## src/rtl/mult_arbiter.sv

```systemverilog
// Purpose: round-robin arbiter time-sharing one shift-and-add multiplier among N requesters.
// Latency: accept in cycle t, mult_valid in t+1, rsp_valid no earlier than t+3+multiplier latency.
// Backpressure: one operation in flight; req_ready held low outside IDLE, rsp_valid held until rsp_ready.
//
// Ports:
//   clk, reset        rising-edge clock, synchronous active-high reset
//   req_valid/ready   per-requester request handshake (req_ready one-hot or zero, combinational in IDLE)
//   req_a/req_b       packed signed operands, slice i at [i*WIDTH +: WIDTH]
//   rsp_valid/ready   per-requester result handshake (rsp_valid one-hot or zero)
//   rsp_product       shared 2*WIDTH+1 signed result bus, valid where rsp_valid is high
//   mult_*            interface to the shared multiplier (start pulse, operands, result, ready)
module mult_arbiter #(
  parameter int N     = 4,
  parameter int WIDTH = 18
) (
  input  logic               clk,
  input  logic               reset,
  input  logic [N-1:0]       req_valid,
  output logic [N-1:0]       req_ready,
  input  logic [N*WIDTH-1:0] req_a,
  input  logic [N*WIDTH-1:0] req_b,
  output logic [N-1:0]       rsp_valid,
  input  logic [N-1:0]       rsp_ready,
  output logic [2*WIDTH:0]   rsp_product,
  output logic [WIDTH-1:0]   mult_a,
  output logic [WIDTH-1:0]   mult_b,
  output logic               mult_valid,
  input  logic [2*WIDTH:0]   mult_product,
  input  logic               mult_ready
);

  localparam int GW = $clog2(N);

  typedef enum logic [1:0] {
    IDLE,
    ISSUE,
    WAIT,
    RESP
  } state_t;

  state_t          state;
  logic [GW-1:0]   last_grant;   // also identifies the owner of the in-flight operation
  logic            blank;        // high during the first WAIT cycle, masks a stale mult_ready

  logic [GW-1:0]   grant_next;
  logic            grant_found;
  logic [N-1:0]    grant_oh;
  logic [N-1:0]    last_oh;
  logic [WIDTH-1:0] sel_a;
  logic [WIDTH-1:0] sel_b;

  // Round-robin pick: scan from last_grant+1 upward, wrapping at N-1.
  always_comb begin : rr_pick
    logic [GW-1:0] idx;
    grant_next  = last_grant;
    grant_found = 1'b0;
    idx         = last_grant;
    for (int k = 0; k < N; k++) begin
      idx = (idx == GW'(N - 1)) ? '0 : idx + GW'(1);
      if (!grant_found && req_valid[idx]) begin
        grant_found = 1'b1;
        grant_next  = idx;
      end
    end
  end

  always_comb begin
    grant_oh             = '0;
    grant_oh[grant_next] = 1'b1;
    last_oh              = '0;
    last_oh[last_grant]  = 1'b1;
  end

  // Operand mux for the candidate requester; sampled only in the accept cycle.
  always_comb begin
    sel_a = '0;
    sel_b = '0;
    for (int i = 0; i < N; i++) begin
      if (grant_next == GW'(i)) begin
        sel_a = req_a[i*WIDTH +: WIDTH];
        sel_b = req_b[i*WIDTH +: WIDTH];
      end
    end
  end

  // Accept is combinational so the requester sees it in the same cycle it is chosen;
  // gated by reset so nothing is accepted while the block is being cleared.
  assign req_ready = (state == IDLE && !reset && grant_found) ? grant_oh : '0;

  always_ff @(posedge clk) begin
    if (reset) begin
      state       <= IDLE;
      last_grant  <= GW'(N - 1);
      blank       <= 1'b0;
      mult_valid  <= 1'b0;
      mult_a      <= '0;
      mult_b      <= '0;
      rsp_valid   <= '0;
      rsp_product <= '0;
    end else begin
      case (state)
        IDLE: begin
          if (grant_found) begin
            // Operands go straight into the multiplier-facing registers and stay
            // there untouched until the next accept.
            mult_a     <= sel_a;
            mult_b     <= sel_b;
            last_grant <= grant_next;
            mult_valid <= 1'b1;
            state      <= ISSUE;
          end
        end
        ISSUE: begin
          mult_valid <= 1'b0;
          blank      <= 1'b1;
          state      <= WAIT;
        end
        WAIT: begin
          // A multiplier may not drop ready until a cycle after it samples the
          // start pulse, so the first WAIT cycle never trusts mult_ready.
          if (blank) begin
            blank <= 1'b0;
          end else if (mult_ready) begin
            rsp_product <= mult_product;
            rsp_valid   <= last_oh;
            state       <= RESP;
          end
        end
        RESP: begin
          // Only the owner's rsp_ready completes the handshake.
          if (rsp_ready[last_grant]) begin
            rsp_valid <= '0;
            state     <= IDLE;
          end
        end
        default: begin
          state <= IDLE;
        end
      endcase
    end
  end

  // Interface invariants.
  a_req_ready_onehot: assert property (@(posedge clk) disable iff (reset) $onehot0(req_ready));
  a_rsp_valid_onehot: assert property (@(posedge clk) disable iff (reset) $onehot0(rsp_valid));
  a_mult_valid_pulse: assert property (@(posedge clk) disable iff (reset) mult_valid |=> !mult_valid);
  a_rsp_hold: assert property (@(posedge clk) disable iff (reset)
      (|rsp_valid && !(|(rsp_valid & rsp_ready))) |=>
      (rsp_valid == $past(rsp_valid) && rsp_product == $past(rsp_product)));

endmodule

```

## config.mk

```make
export PLATFORM = ihp-sg13g2
export DESIGN_NAME = mult_arbiter
export DESIGN_NICKNAME = d
export VERILOG_FILES = /design/src/rtl/mult_arbiter.sv
export SDC_FILE = /design/constraint.sdc
export NUM_CORES = 1
export LEC_CHECK = 0
export CAP_MARGIN = 20
export CORE_MARGIN = 25
export CORE_UTILIZATION = 30
export CTS_CLUSTER_DIAMETER = 120
export DETAILED_ROUTE_END_ITERATION = 12
export DONT_BUFFER_PORTS = 1
export GPL_ROUTABILITY_DRIVEN = 0
export PLACE_DENSITY = 0.55
export REMOVE_ABC_BUFFERS = 1
export SYNTH_ARGS = -nofsm -noshare
export SYNTH_HDL_FRONTEND = slang
export SYNTH_SLANG_ARGS = --single-unit
```

## constraint.sdc

```tcl
create_clock -name clk -period 2.05 [get_ports clk]
set_clock_uncertainty 0.05 [all_clocks]
set_input_delay 0.1025 -clock clk [delete_from_list [all_inputs] [get_ports clk]]
set_output_delay 0.1025 -clock clk [all_outputs]
set_load 0.005 [all_outputs]
```

After elaboration in Yosys (flattened, before gate mapping)
Cells that the tools add are included.
{ "word_totals": {"ff_bits": 83, "in_bits": 192} }
{ "op_classes": {"addsub": 4, "magnitude_cmp": 8, "n_eq_ne": 14, "muxes": 47, "bitwise": 1, "n_reduce_logical": 21} }
{ "ops": {"columns": ["op", "n"], "rows": [
  ["18-bit two-way mux", 8],
  ["2-bit two-way mux", 12],
  ["2-bit by 3-bit < comparator with 1-bit output (second input constant)", 6],
  ["2-bit equality test (second input constant)", 8],
  ["4-bit two-way mux", 4],
  ["1-bit two-way mux", 12],
  ["1-bit binary-select mux with 2-bit select", 5],
  ["2-bit by 1-bit adder with 2-bit output (second input constant)", 4],
  ["2-bit inequality test (second input constant)", 4],
  ["2-bit case mux with 4 select lines", 1],
  ["4-bit case mux with 2 select lines", 1],
  ["4-bit AND reduction", 2],
  ["1-bit logical AND", 7],
  ["2-bit nonzero test", 3],
  ["1-bit demux with 2-bit select", 2],
  ["2-bit by 1-bit equality test with 1-bit output (second input constant)", 2],
  ["2-bit by 1-bit greater-or-equal comparator with 1-bit output (second input constant)", 2],
  ["1-bit logical NOT", 4],
  ["2-bit logical NOT", 2],
  ["1-bit case mux with 2 select lines", 2],
  ["2-bit AND reduction", 2],
  ["3-bit AND reduction", 1],
  ["1-bit NOT", 1]
]} }

Depth between registers and ports, before layout
Gate-level depths: netlist of run 1.
{ "depth": {"depth_word": 19, "mapped_depth": 9} }

Least setup slack after synthesis of run 1
Ideal clock, no wire load.
{ "synth_path": {"path_type": "register -> register", "startpoint": "register last_grant[1]", "endpoint": "register mult_a[12]", "setup_ns": 0.124, "t_arrival_ns": 0.991, "path_slack_ns": 0.886, "path_stages_with_launch": 10, "n_path_buf": 4, "synth_period_minus_slack_ns": 1.164, "path_cell_list": "dfrbpq_1 buf_8 mux2_1 buf_8 nor2b_2 buf_8 buf_8 nor3_2 o21ai_1 a21oi_1"} }
{ "synth_via": {"elab_chain_cells": 19, "word_cells_on_any_way": 43, "classes_between": "4 x add/sub; 7 x eq/ne; 24 x mux; 8 x reduce/logical"} }
{ "synth_rtl": {"columns": ["element", "line", "source"], "rows": [
  ["start: declaration", "42", "logic [GW-1:0] last_grant;"],
  ["start signal: assignment", "93", "last_grant <= GW'(N - 1);"],
  ["start signal: assignment", "108", "last_grant <= grant_next;"],
  ["branches (longest 19 deep; another with 2-bit by 1-bit adder with 2-bit output)", null, null],
  ["end signal: assignment", "106", "mult_a <= sel_a;"],
  ["end: declaration", "25", "output logic [WIDTH-1:0] mult_a,"]
]} }
Several ways; the timed one is not identified. The select of a mux whose other input is x is not followed.
A chain may end at the register's enable or synchronous reset.

Worst setup path in the final report of run 1
{ "layout_path": {"startpoint": "register last_grant[1]", "endpoint": "register mult_b[0]"} }
{ "layout_via": {"elab_chain_cells": 19, "word_cells_on_any_way": 43, "classes_between": "4 x add/sub; 7 x eq/ne; 24 x mux; 8 x reduce/logical"} }
{ "layout_rtl": {"columns": ["element", "line", "source"], "rows": [
  ["branches (longest 19 deep; another with 2-bit by 1-bit adder with 2-bit output)", null, null],
  ["end signal: assignment", "107", "mult_b <= sel_b;"],
  ["end: declaration", "26", "output logic [WIDTH-1:0] mult_b,"]
]} }
Several ways; the timed one is not identified. The select of a mux whose other input is x is not followed.

==> results of run 1 <==
Yosys cell counts, drive strengths merged, types with 7 or more instances:
| cell | number |
|---|---|
| inv | 8 |
| nand2 | 163 |
| nand3b | 39 |
| buf | 95 |
| nor2b | 48 |
| nand3 | 95 |
| dfrbpq | 83 |
| a22oi | 31 |
| o21ai | 96 |
| a221oi | 37 |
| nand2b | 7 |
| nor2 | 17 |
| a21oi | 55 |
| nor3 | 40 |
| and2 | 24 |
where the power goes:
| group | internal (mW) | switching, mW | total, mW |
|---|---|---|---|
| clock | 1.19 | 0.602 | 1.79 |
| combinational | 0.666 | 0.739 | 1.40 |
| sequential | 2.48 | 0.146 | 2.62 |
| total | 4.33 | 1.49 | 5.82 |
cells by family (layout without fill, tap and decap cells):
kind of cell,after synthesis,in the layout
buffers and inverters,103,275
AO/OA/AOI/OAI,219,219
multiplexers,2,2
flip-flops,83,83
other,1,87
AND/OR/NAND/NOR,438,438
per-stage QoR:
stage	instance area [sq um]	util [%]	setup slack, ps	instances	setup TNS [ps]
after floorplan	11100	-	-397	833	-13900
after global placement	12000	31.5	392	942	0
after detailed placement	12000	31.5	371	942	0
after CTS	14600	38.5	20.7	1083	0
after global routing	14800	38.9	1.71	1104	0
final	14800	38.9	132	1104	0
layer usage:
layer   vias to the layer above  part of all wire (%)  routed length [um]
Metal4                        0                   2.1                 825
Metal3                      176                    49               19500
Metal5                        -                     0                   0
Metal2                     3305                    49               19400
Metal1                     3473                     -                   -
final cells by class:
class / instances / area (sq um)
clock inverters: 13 / 70.8
inverters: 8 / 45.4
diodes: 4 / 21.8
clock buffers: 17 / 749
tie cells: 83 / 602
fillers: 2402 / 23200
repair buffers: 237 / 2860
multi-input cells: 659 / 6360
flip-flops and latches: 83 / 4070
flip-flops by register name (all words and copies together), names as in the netlist:
register / cells
blank: 1
last_grant: 2
mult_a: 18
mult_b: 18
mult_valid: 1
rsp_product: 37
rsp_valid: 4
state: 2
path summary, 6_finish.rpt:
check	from	to	slack [ps]	cells past startpoint
setup / recovery	last_grant[1]	mult_b[0]	130	9
setup reg to reg	last_grant[1]	mult_b[0]	130	9
hold reg to reg	rsp_product[34]	rsp_product[34]	270	2
hold / removal	req_b[4]	mult_b[4]	10	4
critical path, stage by stage (launching register included):
cell and delay, ps:
dfrbpq_1 240, buf_1 160, and2_1 150, o21ai_1 140, nand2_2 130, buf_1 170, buf_1 130, a221oi_1 160
dlygate4sd3_1 410, a22oi_1 50
what timing repair did:
item                                    in CTS  in global routing
setup buffers                                0                  9
hold buffers                               111                  0
endpoints found under the setup margin       0                 22
resized for setup                            0                  4
hold endpoints to repair                    81                  0
==> summary.log, run 1 <==
[outcome] result of the run finished with violations
[outcome] failing checks max-fanout violations
[timing] Final Max Slew Viols 0
[global_routing] Metal4 usage in global routing 0%
[clock_network] clock sink total 83
[route] Total Routed Length 39.7 mm
[route] count of vias placed by the detailed router 6954
[timing] f_max 0.521 GHz
[timing] Setup violations, final 0
[floorplan] Die H 247 um
[setup_path] highest fanout seen on the critical path 8
[yosys] Synth Instances 846
[global_routing] largest net degree at the start of global routing 46
[setup_path] arrival time at the worst endpoint 2030 ps
[yosys] synth top area cells dfrbpq_1 35%, nand2_1 9.9%, o21ai_1 7.5%
[layout] leading cell type in the layout, fill and taps excluded nand2_1
[power] Power Dens Cells 394 mW/mm^2
[setup_path] startpoint class of the critical path flip-flop
[global_routing] wire length of the first global-routing pass 55.8 mm
[clock_network] clock latency at the later pin of the worst-skew pair 300 ps
[layout] final layout net count 1281
[floorplan] I/O pin cnt 274
[timing] Period Utilization, post-route 93.6%
[global_routing] remaining global-route overflow 0
[yosys] per-instance average area after synthesis 13.8 sq um
[yosys] sequential fraction of the synthesis area 34.8%
[setup_path] capturing element type of the critical path flip-flop
[yosys] top flip-flop cell by instance count after synthesis dfrbpq_1
[yosys] basic-gate share of the synthesized area counting and, or, nand and nor cells 34.7%
[yosys] combinational family with the most area after synthesis simple AND/OR/NAND/NOR gates
[route] drt drc 0
[yosys] area fraction of the dominant cell type after synthesis 34.8%
[route] Detail Route Antenna Nets 0
[clock_network] CTS clock-pin slew for the worst setup and hold paths 30 ps
[clock_network] number of buffers inserted during clock tree synthesis 17
[yosys] total standard cell area after synthesis 0.0117 sq mm
[floorplan] n_taps 0
[yosys] most area-hungry cell type in the Yosys netlist dfrbpq_1
[route] routed vias/inst 6.30
[global_routing] vias in the first global route 6765
[run] number of maximum-capacitance violations 0
[floorplan] area of the die 0.0612 sq mm
[layout] commonest cells after routing, fill and taps aside 160 x nand2_1, 112 x buf_1, 111 x dlygate4sd3_1
[floorplan] cell row count 51
[global_routing] Metal3 demand-to-capacity share in global routing 14.4%
[global_routing] global routing usage on Metal2 19.0%
[timing] pins over their fanout limit 1
[timing] final worst hold slack 9.51 ps
[layout] Area growth, synth to finish 26.5%
[timing] final hold violation count 0
[route] Pre-Repair DR Iteration Count 4
[timing] slew at the pin with the worst max-slew slack 326 ps
[route] drt initial violations 354
[floorplan] Core Area 0.0379 sq mm
[placed_design] post-detail-place hpwl 30.9 mm
[setup_path] category of the most critical setup path reg -> reg
[yosys] Cell variety after synth 30
[hold_path] class of the most critical hold timing path in -> reg
[timing] headroom to the max-slew limit 87.0%
[timing] final critical path time including I/O delays and setup 1920 ps
[global_routing] all-layer global routing usage 8.24%
[floorplan] effective utilization at floorplan 30.8%
[timing] RSZ-0062 raised after global routing false
[layout] fraction of layout instances using a drive strength above 1 6.55%
[power] static leakage power 1540 nW
[yosys] compound-cell area share of the yosys netlist 19.2%
[clock_network] clock tree from TritonCTS done
[power] power consumption 5.82 mW
[placed_design] count of input and output buffers 0
[yosys] flip-flop and latch count after synthesis 83
[floorplan] horizontal die dimension 247 um
[global_routing] most heavily used metal layer in global routing Metal2
[clock_network] count of H-tree levels built during CTS 4
[yosys] xor-xnor portion of the synthesized cell area 0%
[setup_path] required time at the endpoint of the critical path 2160 ps
[clock_network] maximum clock insertion buffer count 2
[clock_network] root buf cell buf_8
[yosys] multiplexer fraction of the synthesized cell area 0.482%
[route] routed wire length per instance 36.0 um
[global_routing] initial antenna violation count 1
[power] worst vdd ir 8.35 mV
[yosys] Yosys warning total 1
(Power assumes the default switching activity.)
==> run 2, diff against run 1 <==
--- a/config.mk
+++ b/config.mk
@@ -5,6 +5,7 @@
 export SDC_FILE = /design/constraint.sdc
 export NUM_CORES = 1
 export LEC_CHECK = 0
+export ABC_CLOCK_PERIOD_IN_PS = 2500
 export CAP_MARGIN = 20
 export CORE_MARGIN = 25
 export CORE_UTILIZATION = 30
@@ -12,6 +13,7 @@
 export DETAILED_ROUTE_END_ITERATION = 12
 export DONT_BUFFER_PORTS = 1
 export GPL_ROUTABILITY_DRIVEN = 0
+export MAX_ROUTING_LAYER = Metal4
 export PLACE_DENSITY = 0.55
 export REMOVE_ABC_BUFFERS = 1
 export SYNTH_ARGS = -nofsm -noshare
==> constraint.sdc (replaced) <==
create_clock -name clk -period 2.5 [get_ports clk]
set_clock_uncertainty 0.05 [all_clocks]
set_input_delay 0.125 -clock clk [delete_from_list [all_inputs] [get_ports clk]]
set_output_delay 0.125 -clock clk [all_outputs]
set_load 0.005 [all_outputs]
==> run 2 against run 1 <==
Against the previous run: the flow still finishes with violations (max-fanout violations); wire length is 0.38% lower; worst setup slack improved by 280 ps; die area did not move; worst hold slack improved by 6.8 ps; final cell count is 3.8% lower; sequential power is 18% lower; global-route usage rose by 3.1 points; sequential share of layout area grew 1.2 points; non-clock buffer count down 38; largest power group unchanged.
==> summary.log, run 2 (synthesis results as in run 1) <==
[placed_design] count of input and output buffers 0 [unchanged]
[floorplan] horizontal die dimension 247 um [unchanged]
[power] Power Dens Cells 329 mW/mm^2 [-16%]
[route] drt drc 0 [unchanged]
[timing] final hold violation count 0 [unchanged]
[setup_path] Worst Reg2Reg Path Length in Cells 8 [-1]
[power] power consumption 4.67 mW [-20%]
[power] Internal Dissipation 3.45 mW [-20%]
[placed_design] worst setup timing slack at the placement stage 783 ps [+413 ps]
[timing] accumulated negative setup slack 0 ps [unchanged]
[timing] pins over their fanout limit 1 [unchanged]
[power] net switching power of the design 1.21 mW [-18%]
[route] drt initial violations 498 [+41%]
[clock_network] clock tree from TritonCTS done
[timing] final critical path time including I/O delays and setup 2090 ps [+172 ps]
[timing] Setup violations, final 0 [unchanged]
[global_routing] vias in the first global route 6841 [+1.1%]
[setup_path] capturing element type of the critical path flip-flop
[timing] slew at the pin with the worst max-slew slack 529 ps [+204 ps]
[power] share of total power in sequential cells 46.0% [+0.9 points]
[layout] commonest cells after routing, fill and taps aside 160 x nand2_1, 103 x buf_1, 96 x o21ai_1
[layout] Regs by FF count rsp_product: 37 flops, mult_a: 18 flops, mult_b: 18 flops
[timing] RSZ-0062 raised after global routing false
[floorplan] area of the die 0.0612 sq mm [unchanged]
[clock_network] root buf cell buf_8
[floorplan] n_taps 0 [unchanged]
[layout] Largest register FFs 37 [unchanged]
[layout] register bank with the most flops rsp_product
[floorplan] cell row count 51 [unchanged]
[clock_network] clock latency at the later pin of the worst-skew pair 310 ps [about the same]
[power] combinational power share 22.1% [-2.0 points]
[floorplan] I/O pin cnt 274 [unchanged]
[layout] final layout net count 1243 [-3.0%]
[layout] fraction of layout instances using a drive strength above 1 5.74% [-0.80 points]
[timing] Period Utilization, post-route 83.6% [-10 points]
[setup_path] required time at the endpoint of the critical path 2620 ps [+460 ps]
[hold_path] worst hold path cell count 4 [unchanged]
[clock_network] count of H-tree levels built during CTS 4 [unchanged]
[global_routing] wire length of the first global-routing pass 55.2 mm [-0.94%]
[route] Total Routed Length 39.6 mm [-0.38%]
[hold_path] class of the most critical hold timing path in -> reg
[timing] Final Max Slew Viols 0 [unchanged]
[route] count of vias placed by the detailed router 6807 [-2.1%]
[placed_design] post-detail-place hpwl 30.9 mm [+0.23%]
[timing] headroom to the max-slew limit 78.9% [-8.1 points]
[power] worst vdd ir 6.13 mV [-27%]
[layout] share of the core filled with cells in the final layout 37.4% [-1.6 points]
[global_routing] initial antenna violation count 0 [-1]
[layout] filler instances 2446 [+1.8%]
[outcome] failing checks max-fanout violations
[floorplan] Core Area 0.0379 sq mm [unchanged]
[clock_network] CTS clock-pin slew for the worst setup and hold paths 30 ps [about the same]
[floorplan] effective utilization at floorplan 30.8% [unchanged]
[setup_path] category of the most critical setup path reg -> reg
[setup_path] startpoint class of the critical path flip-flop
[global_routing] remaining global-route overflow 0 [unchanged]
[clock_network] Gates resized, CTS repair 0 [unchanged]
[clock_network] number of buffers inserted during clock tree synthesis 17 [unchanged]
[global_routing] largest net degree at the start of global routing 46 [unchanged]
[route] Detail Route Antenna Nets 0 [unchanged]
[run] number of maximum-capacitance violations 0 [unchanged]
[timing] worst setup slack after layout 410 ps [+278 ps]
[route] routed vias/inst 6.41 [+1.8%]
[power] clock network fraction of total power 31.8% [+1.0 points]
[power] Sw Share 26.0% [+0.47 points]
[timing] f_max 0.478 GHz [-8.2%]
[layout] Area growth, synth to finish 21.3%
[route] Pre-Repair DR Iteration Count 4 [unchanged]
[layout] leading cell type in the layout, fill and taps excluded nand2_1
[global_routing] all-layer global routing usage 11.3% [+3.1 points]
[outcome] result of the run finished with violations
[power] static leakage power 1560 nW [+1.6%]
[clock_network] maximum clock insertion buffer count 2 [unchanged]
[clock_network] clock sink total 83 [unchanged]
[route] routed wire length per instance 37.3 um [+3.6%]
[layout] number of antenna diodes 0 [-4]
[floorplan] Die H 247 um [unchanged]
[setup_path] arrival time at the worst endpoint 2210 ps [+180 ps]
[setup_path] highest fanout seen on the critical path 8 [unchanged]
## run 2: cell types whose count changed in the layout (fill, tap and decap cells not counted)
cell / change
antennanp: -4
buf_8: -6
buf_1: -9
buf_4: -3
dlygate4sd3_1: -20
nor2b_2: -2
nor2b_1: +2
## run 2: critical path: stages (launching register included)
cell and delay (ps):
dfrbpq_1 190, buf_1 140, buf_1 170, a21oi_1 90, o21ai_1 420, buf_1 280
a221oi_1 130, dlygate4sd3_1 410, a22oi_1 70
## run 2: stage by stage
stage	cell area, sq um	instances	hold WS [ps]
2_1_floorplan	11100	833	128
3_3_place_gp	11800	933	151
3_5_place_dp	11800	933	152
4_1_cts	14100	1053	0.291
5_1_grt	14200	1062	11.8
6_report	14200	1062	16.3
## run 2: cell type report
| cell class | instances | area (sq um) | area share, % |
|---|---|---|---|
| Tie cell | 83 | 602 | 4.25 |
| Clock inverter | 13 | 70.8 | 0.499 |
| Multi-Input combinational cell | 659 | 6360 | 44.9 |
| Timing Repair Buffer | 199 | 2280 | 16.1 |
| Clock buffer | 17 | 749 | 5.29 |
| Sequential cell | 83 | 4070 | 28.7 |
| Inverter | 8 | 45.4 | 0.320 |
## run 2: power groups by stage
| stage | combinational (mW) | sequential (mW) | clock, mW |
|---|---|---|---|
| 2_1_floorplan | 0.578 | 2.12 | 0 |
| 3_3_place_gp | 0.852 | 2.17 | 0 |
| 3_5_place_dp | 0.857 | 2.18 | 0 |
| 4_1_cts | 1.01 | 2.16 | 1.51 |
| 5_1_grt | 1.13 | 2.17 | 1.57 |
| 6_report | 1.03 | 2.15 | 1.48 |
## run 2: worst paths after layout
kind / from / endpoint / slack [ps]
worst max-delay path: last_grant[0] / mult_a[10] / 410
worst min-delay path: req_b[17] / mult_b[17] / 20
worst max register to register: last_grant[0] / mult_a[10] / 410
worst min register to register: rsp_product[34] / rsp_product[34] / 270
## run 2: timing repair
item	4_1_cts	5_1_grt
setup buffers	0	0
hold buffers	90	1
endpoints found under the hold margin	81	1
## run 2: layer usage
layer   vias up  track usage (%)  wire [um]
Metal5        -                -          0
Metal4        0                0       1030
Metal3      199             14.8      20300
Metal2     3226             18.2      18300
Metal1     3382                -          -
==> run 3, diff against run 2 <==
--- a/config.mk
+++ b/config.mk
@@ -5,7 +5,7 @@
 export SDC_FILE = /design/constraint.sdc
 export NUM_CORES = 1
 export LEC_CHECK = 0
-export ABC_CLOCK_PERIOD_IN_PS = 2500
+export ABC_CLOCK_PERIOD_IN_PS = 2040
 export CAP_MARGIN = 20
 export CORE_MARGIN = 25
 export CORE_UTILIZATION = 30
==> constraint.sdc (replaced) <==
create_clock -name clk -period 2.04 [get_ports clk]
set_clock_uncertainty 0.05 [all_clocks]
set_input_delay 0.102 -clock clk [delete_from_list [all_inputs] [get_ports clk]]
set_output_delay 0.102 -clock clk [all_outputs]
set_load 0.005 [all_outputs]
==> run 3 against run 2 <==
Against the previous run: critical path type unchanged; register-to-register slack lost 290 ps; flip-flop and latch count is the same; critical endpoint is now mult_a[15]; design area up 6.5%; largest cell class unchanged; final cell count rose by 5.6%; core utilization increased by 2.4 points; first-iteration DRC count shrank 15%; maximum frequency is 8.6% higher; the run still ends with max-fanout violations unresolved; global-route usage increased by 0.22 points; sequential power up 23%; total power is 26% higher; worst setup slack worse by 290 ps.
==> summary.log, run 3 (synthesis results as in run 1) <==
[setup_path] count of buffer and inverter cells on the critical path 3 [-1]
[global_routing] largest net degree at the start of global routing 46 [unchanged]
[global_routing] initial antenna violation count 0 [unchanged]
[floorplan] Die H 247 um [unchanged]
[setup_path] capturing element type of the critical path flip-flop
[layout] share of the core filled with cells in the final layout 39.8% [+2.4 points]
[setup_path] cell repeated most along the worst path buf_1
[timing] worst setup slack after layout 115 ps [-295 ps]
[clock_network] clock latency at the later pin of the worst-skew pair 300 ps [about the same]
[layout] Post-Layout Cell Count 1121 [+5.6%]
[setup_path] arrival time at the worst endpoint 2050 ps [-160 ps]
[power] static leakage power 1520 nW [-2.6%]
[clock_network] clock tree from TritonCTS done
[layout] Area growth, synth to finish 29.2%
[floorplan] Core Area 0.0379 sq mm [unchanged]
[setup_path] category of cells accounting for the largest share of critical-path delay buffers and inverters
[timing] Final Max Slew Viols 0 [unchanged]
[layout] register bank with the most flops rsp_product
[floorplan] cell row count 51 [unchanged]
[layout] commonest cells after routing, fill and taps aside 160 x nand2_1, 136 x dlygate4sd3_1, 101 x buf_1
[layout] Largest register FFs 37 [unchanged]
[layout] number of antenna diodes 0 [unchanged]
[outcome] failing checks max-fanout violations
[route] drt initial violations 423 [-15%]
[timing] Setup violations, final 0 [unchanged]
[setup_path] startpoint class of the critical path flip-flop
[clock_network] root buf cell buf_8
[setup_path] required time at the endpoint of the critical path 2170 ps [-450 ps]
[clock_network] CTS clock-pin slew for the worst setup and hold paths 30 ps [about the same]
[placed_design] area of placed instances 0.0119 sq mm [+0.57%]
[clock_network] maximum clock insertion buffer count 2 [unchanged]
[placed_design] worst setup timing slack at the placement stage 352 ps [-431 ps]
[clock_network] clock sink total 83 [unchanged]
[route] count of vias placed by the detailed router 7058 [+3.7%]
[clock_network] number of buffers inserted during clock tree synthesis 17 [unchanged]
[floorplan] n_taps 0 [unchanged]
[setup_path] highest fanout seen on the critical path 7 [-1]
[route] routed wire length per instance 36.0 um [-3.3%]
[layout] fraction of layout instances using a drive strength above 1 7.05% [+1.3 points]
[global_routing] remaining global-route overflow 0 [unchanged]
[timing] accumulated negative setup slack 0 ps [unchanged]
[route] Total Routed Length 40.4 mm [+2.0%]
[timing] final critical path time including I/O delays and setup 1920 ps [-165 ps]
[route] Pre-Repair DR Iteration Count 5 [+1]
[floorplan] area of the die 0.0612 sq mm [unchanged]
[timing] pins over their fanout limit 1 [unchanged]
[power] Power Dens Cells 388 mW/mm^2 [+18%]
[timing] Period Utilization, post-route 94.4% [+11 points]
[clock_network] count of H-tree levels built during CTS 4 [unchanged]
[power] power consumption 5.86 mW [+26%]
[layout] final layout net count 1302 [+4.7%]
[placed_design] count of input and output buffers 0 [unchanged]
[setup_path] largest incremental delay on the critical path 410 ps [about the same]
[power] worst vdd ir 7.84 mV [+28%]
[timing] f_max 0.520 GHz [+8.6%]
[hold_path] class of the most critical hold timing path in -> reg
[layout] final std cell area, no fill 0.0151 sq mm [+6.5%]
[timing] headroom to the max-slew limit 85.2% [+6.3 points]
[timing] slew at the pin with the worst max-slew slack 371 ps [-159 ps]
[placed_design] number of placed instances with taps included 938 [+0.54%]
[setup_path] Crit-path slowest cell dlygate4sd3_1
[setup_path] category of the most critical setup path reg -> reg
[global_routing] all-layer global routing usage 11.6% [+0.22 points]
[floorplan] effective utilization at floorplan 30.8% [unchanged]
[run] number of maximum-capacitance violations 0 [unchanged]
[route] Detail Route Antenna Nets 0 [unchanged]
[layout] Regs by FF count rsp_product: 37 flops, mult_a: 18 flops, mult_b: 18 flops
[placed_design] post-detail-place hpwl 30.7 mm [-0.79%]
[global_routing] wire length of the first global-routing pass 56.4 mm [+2.0%]
[route] routed vias/inst 6.30 [-1.8%]
[setup_path] Critical Path, Cell by Cell buf_1 > nor2b_1 > nand3b_1 > o21ai_1 > buf_1 > a221oi_1 > dlygate4sd3_1 > a21oi_1
[route] drt drc 0 [unchanged]
[layout] leading cell type in the layout, fill and taps excluded nand2_1
[floorplan] I/O pin cnt 274 [unchanged]
[timing] final hold violation count 0 [unchanged]
[global_routing] vias in the first global route 6919 [+1.1%]
[outcome] result of the run finished with violations
[floorplan] horizontal die dimension 247 um [unchanged]
[timing] final worst hold slack 30.8 ps [+14.5 ps]
==> run 3: path summary, 6_finish.rpt <==
check | slack (ps) | endpoint | cells past startpoint | startpoint
max | 120 | mult_a[15] | 8 | last_grant[1]
min | 30 | mult_b[17] | 4 | req_b[53]
max reg2reg | 120 | mult_a[15] | 8 | last_grant[1]
min reg2reg | 270 | rsp_product[34] | 2 | rsp_product[34]
==> run 3: power by group <==
part | total, mW | switching [mW] | internal (mW)
registers | 2.64 | 0.146 | 2.49
clock network | 1.80 | 0.607 | 1.19
logic | 1.42 | 0.746 | 0.676
total | 5.86 | 1.50 | 4.36
==> run 3: worst reg2reg max path: stages, from the launching register on <==
cell and delay, ps:
dfrbpq_1 240, buf_1 220, nor2b_1 210, nand3b_1 140, o21ai_1 150, buf_1 200
a221oi_1 120, dlygate4sd3_1 410, a21oi_1 60
==> run 3: area by class of cell <==
cell class,instances,area [sq um]
fillers,2386,22800
multi-input cells,659,6360
flip-flops and latches,83,4070
repair buffers,258,3200
clock buffers,17,749
tie cells,83,602
clock inverters,13,70.8
inverters,8,45.4
==> run 3: per-layer routing <==
layer	vias to the layer above	global-route usage [%]	wire length [um]	part of all wire (%)
Metal1	3507	-	-	-
Metal2	3308	18.9	18800	47
Metal3	243	14.7	20000	50
Metal4	0	0.162	1570	3.9
Metal5	-	-	0	0
==> run 3: what timing repair did <==
action                                  in CTS  in global routing
setup buffers                                0                  9
gates resized for setup                      0                  7
endpoints found under the hold margin       81                  0
endpoints found under the setup margin       0                 24
hold buffers                               136                  0
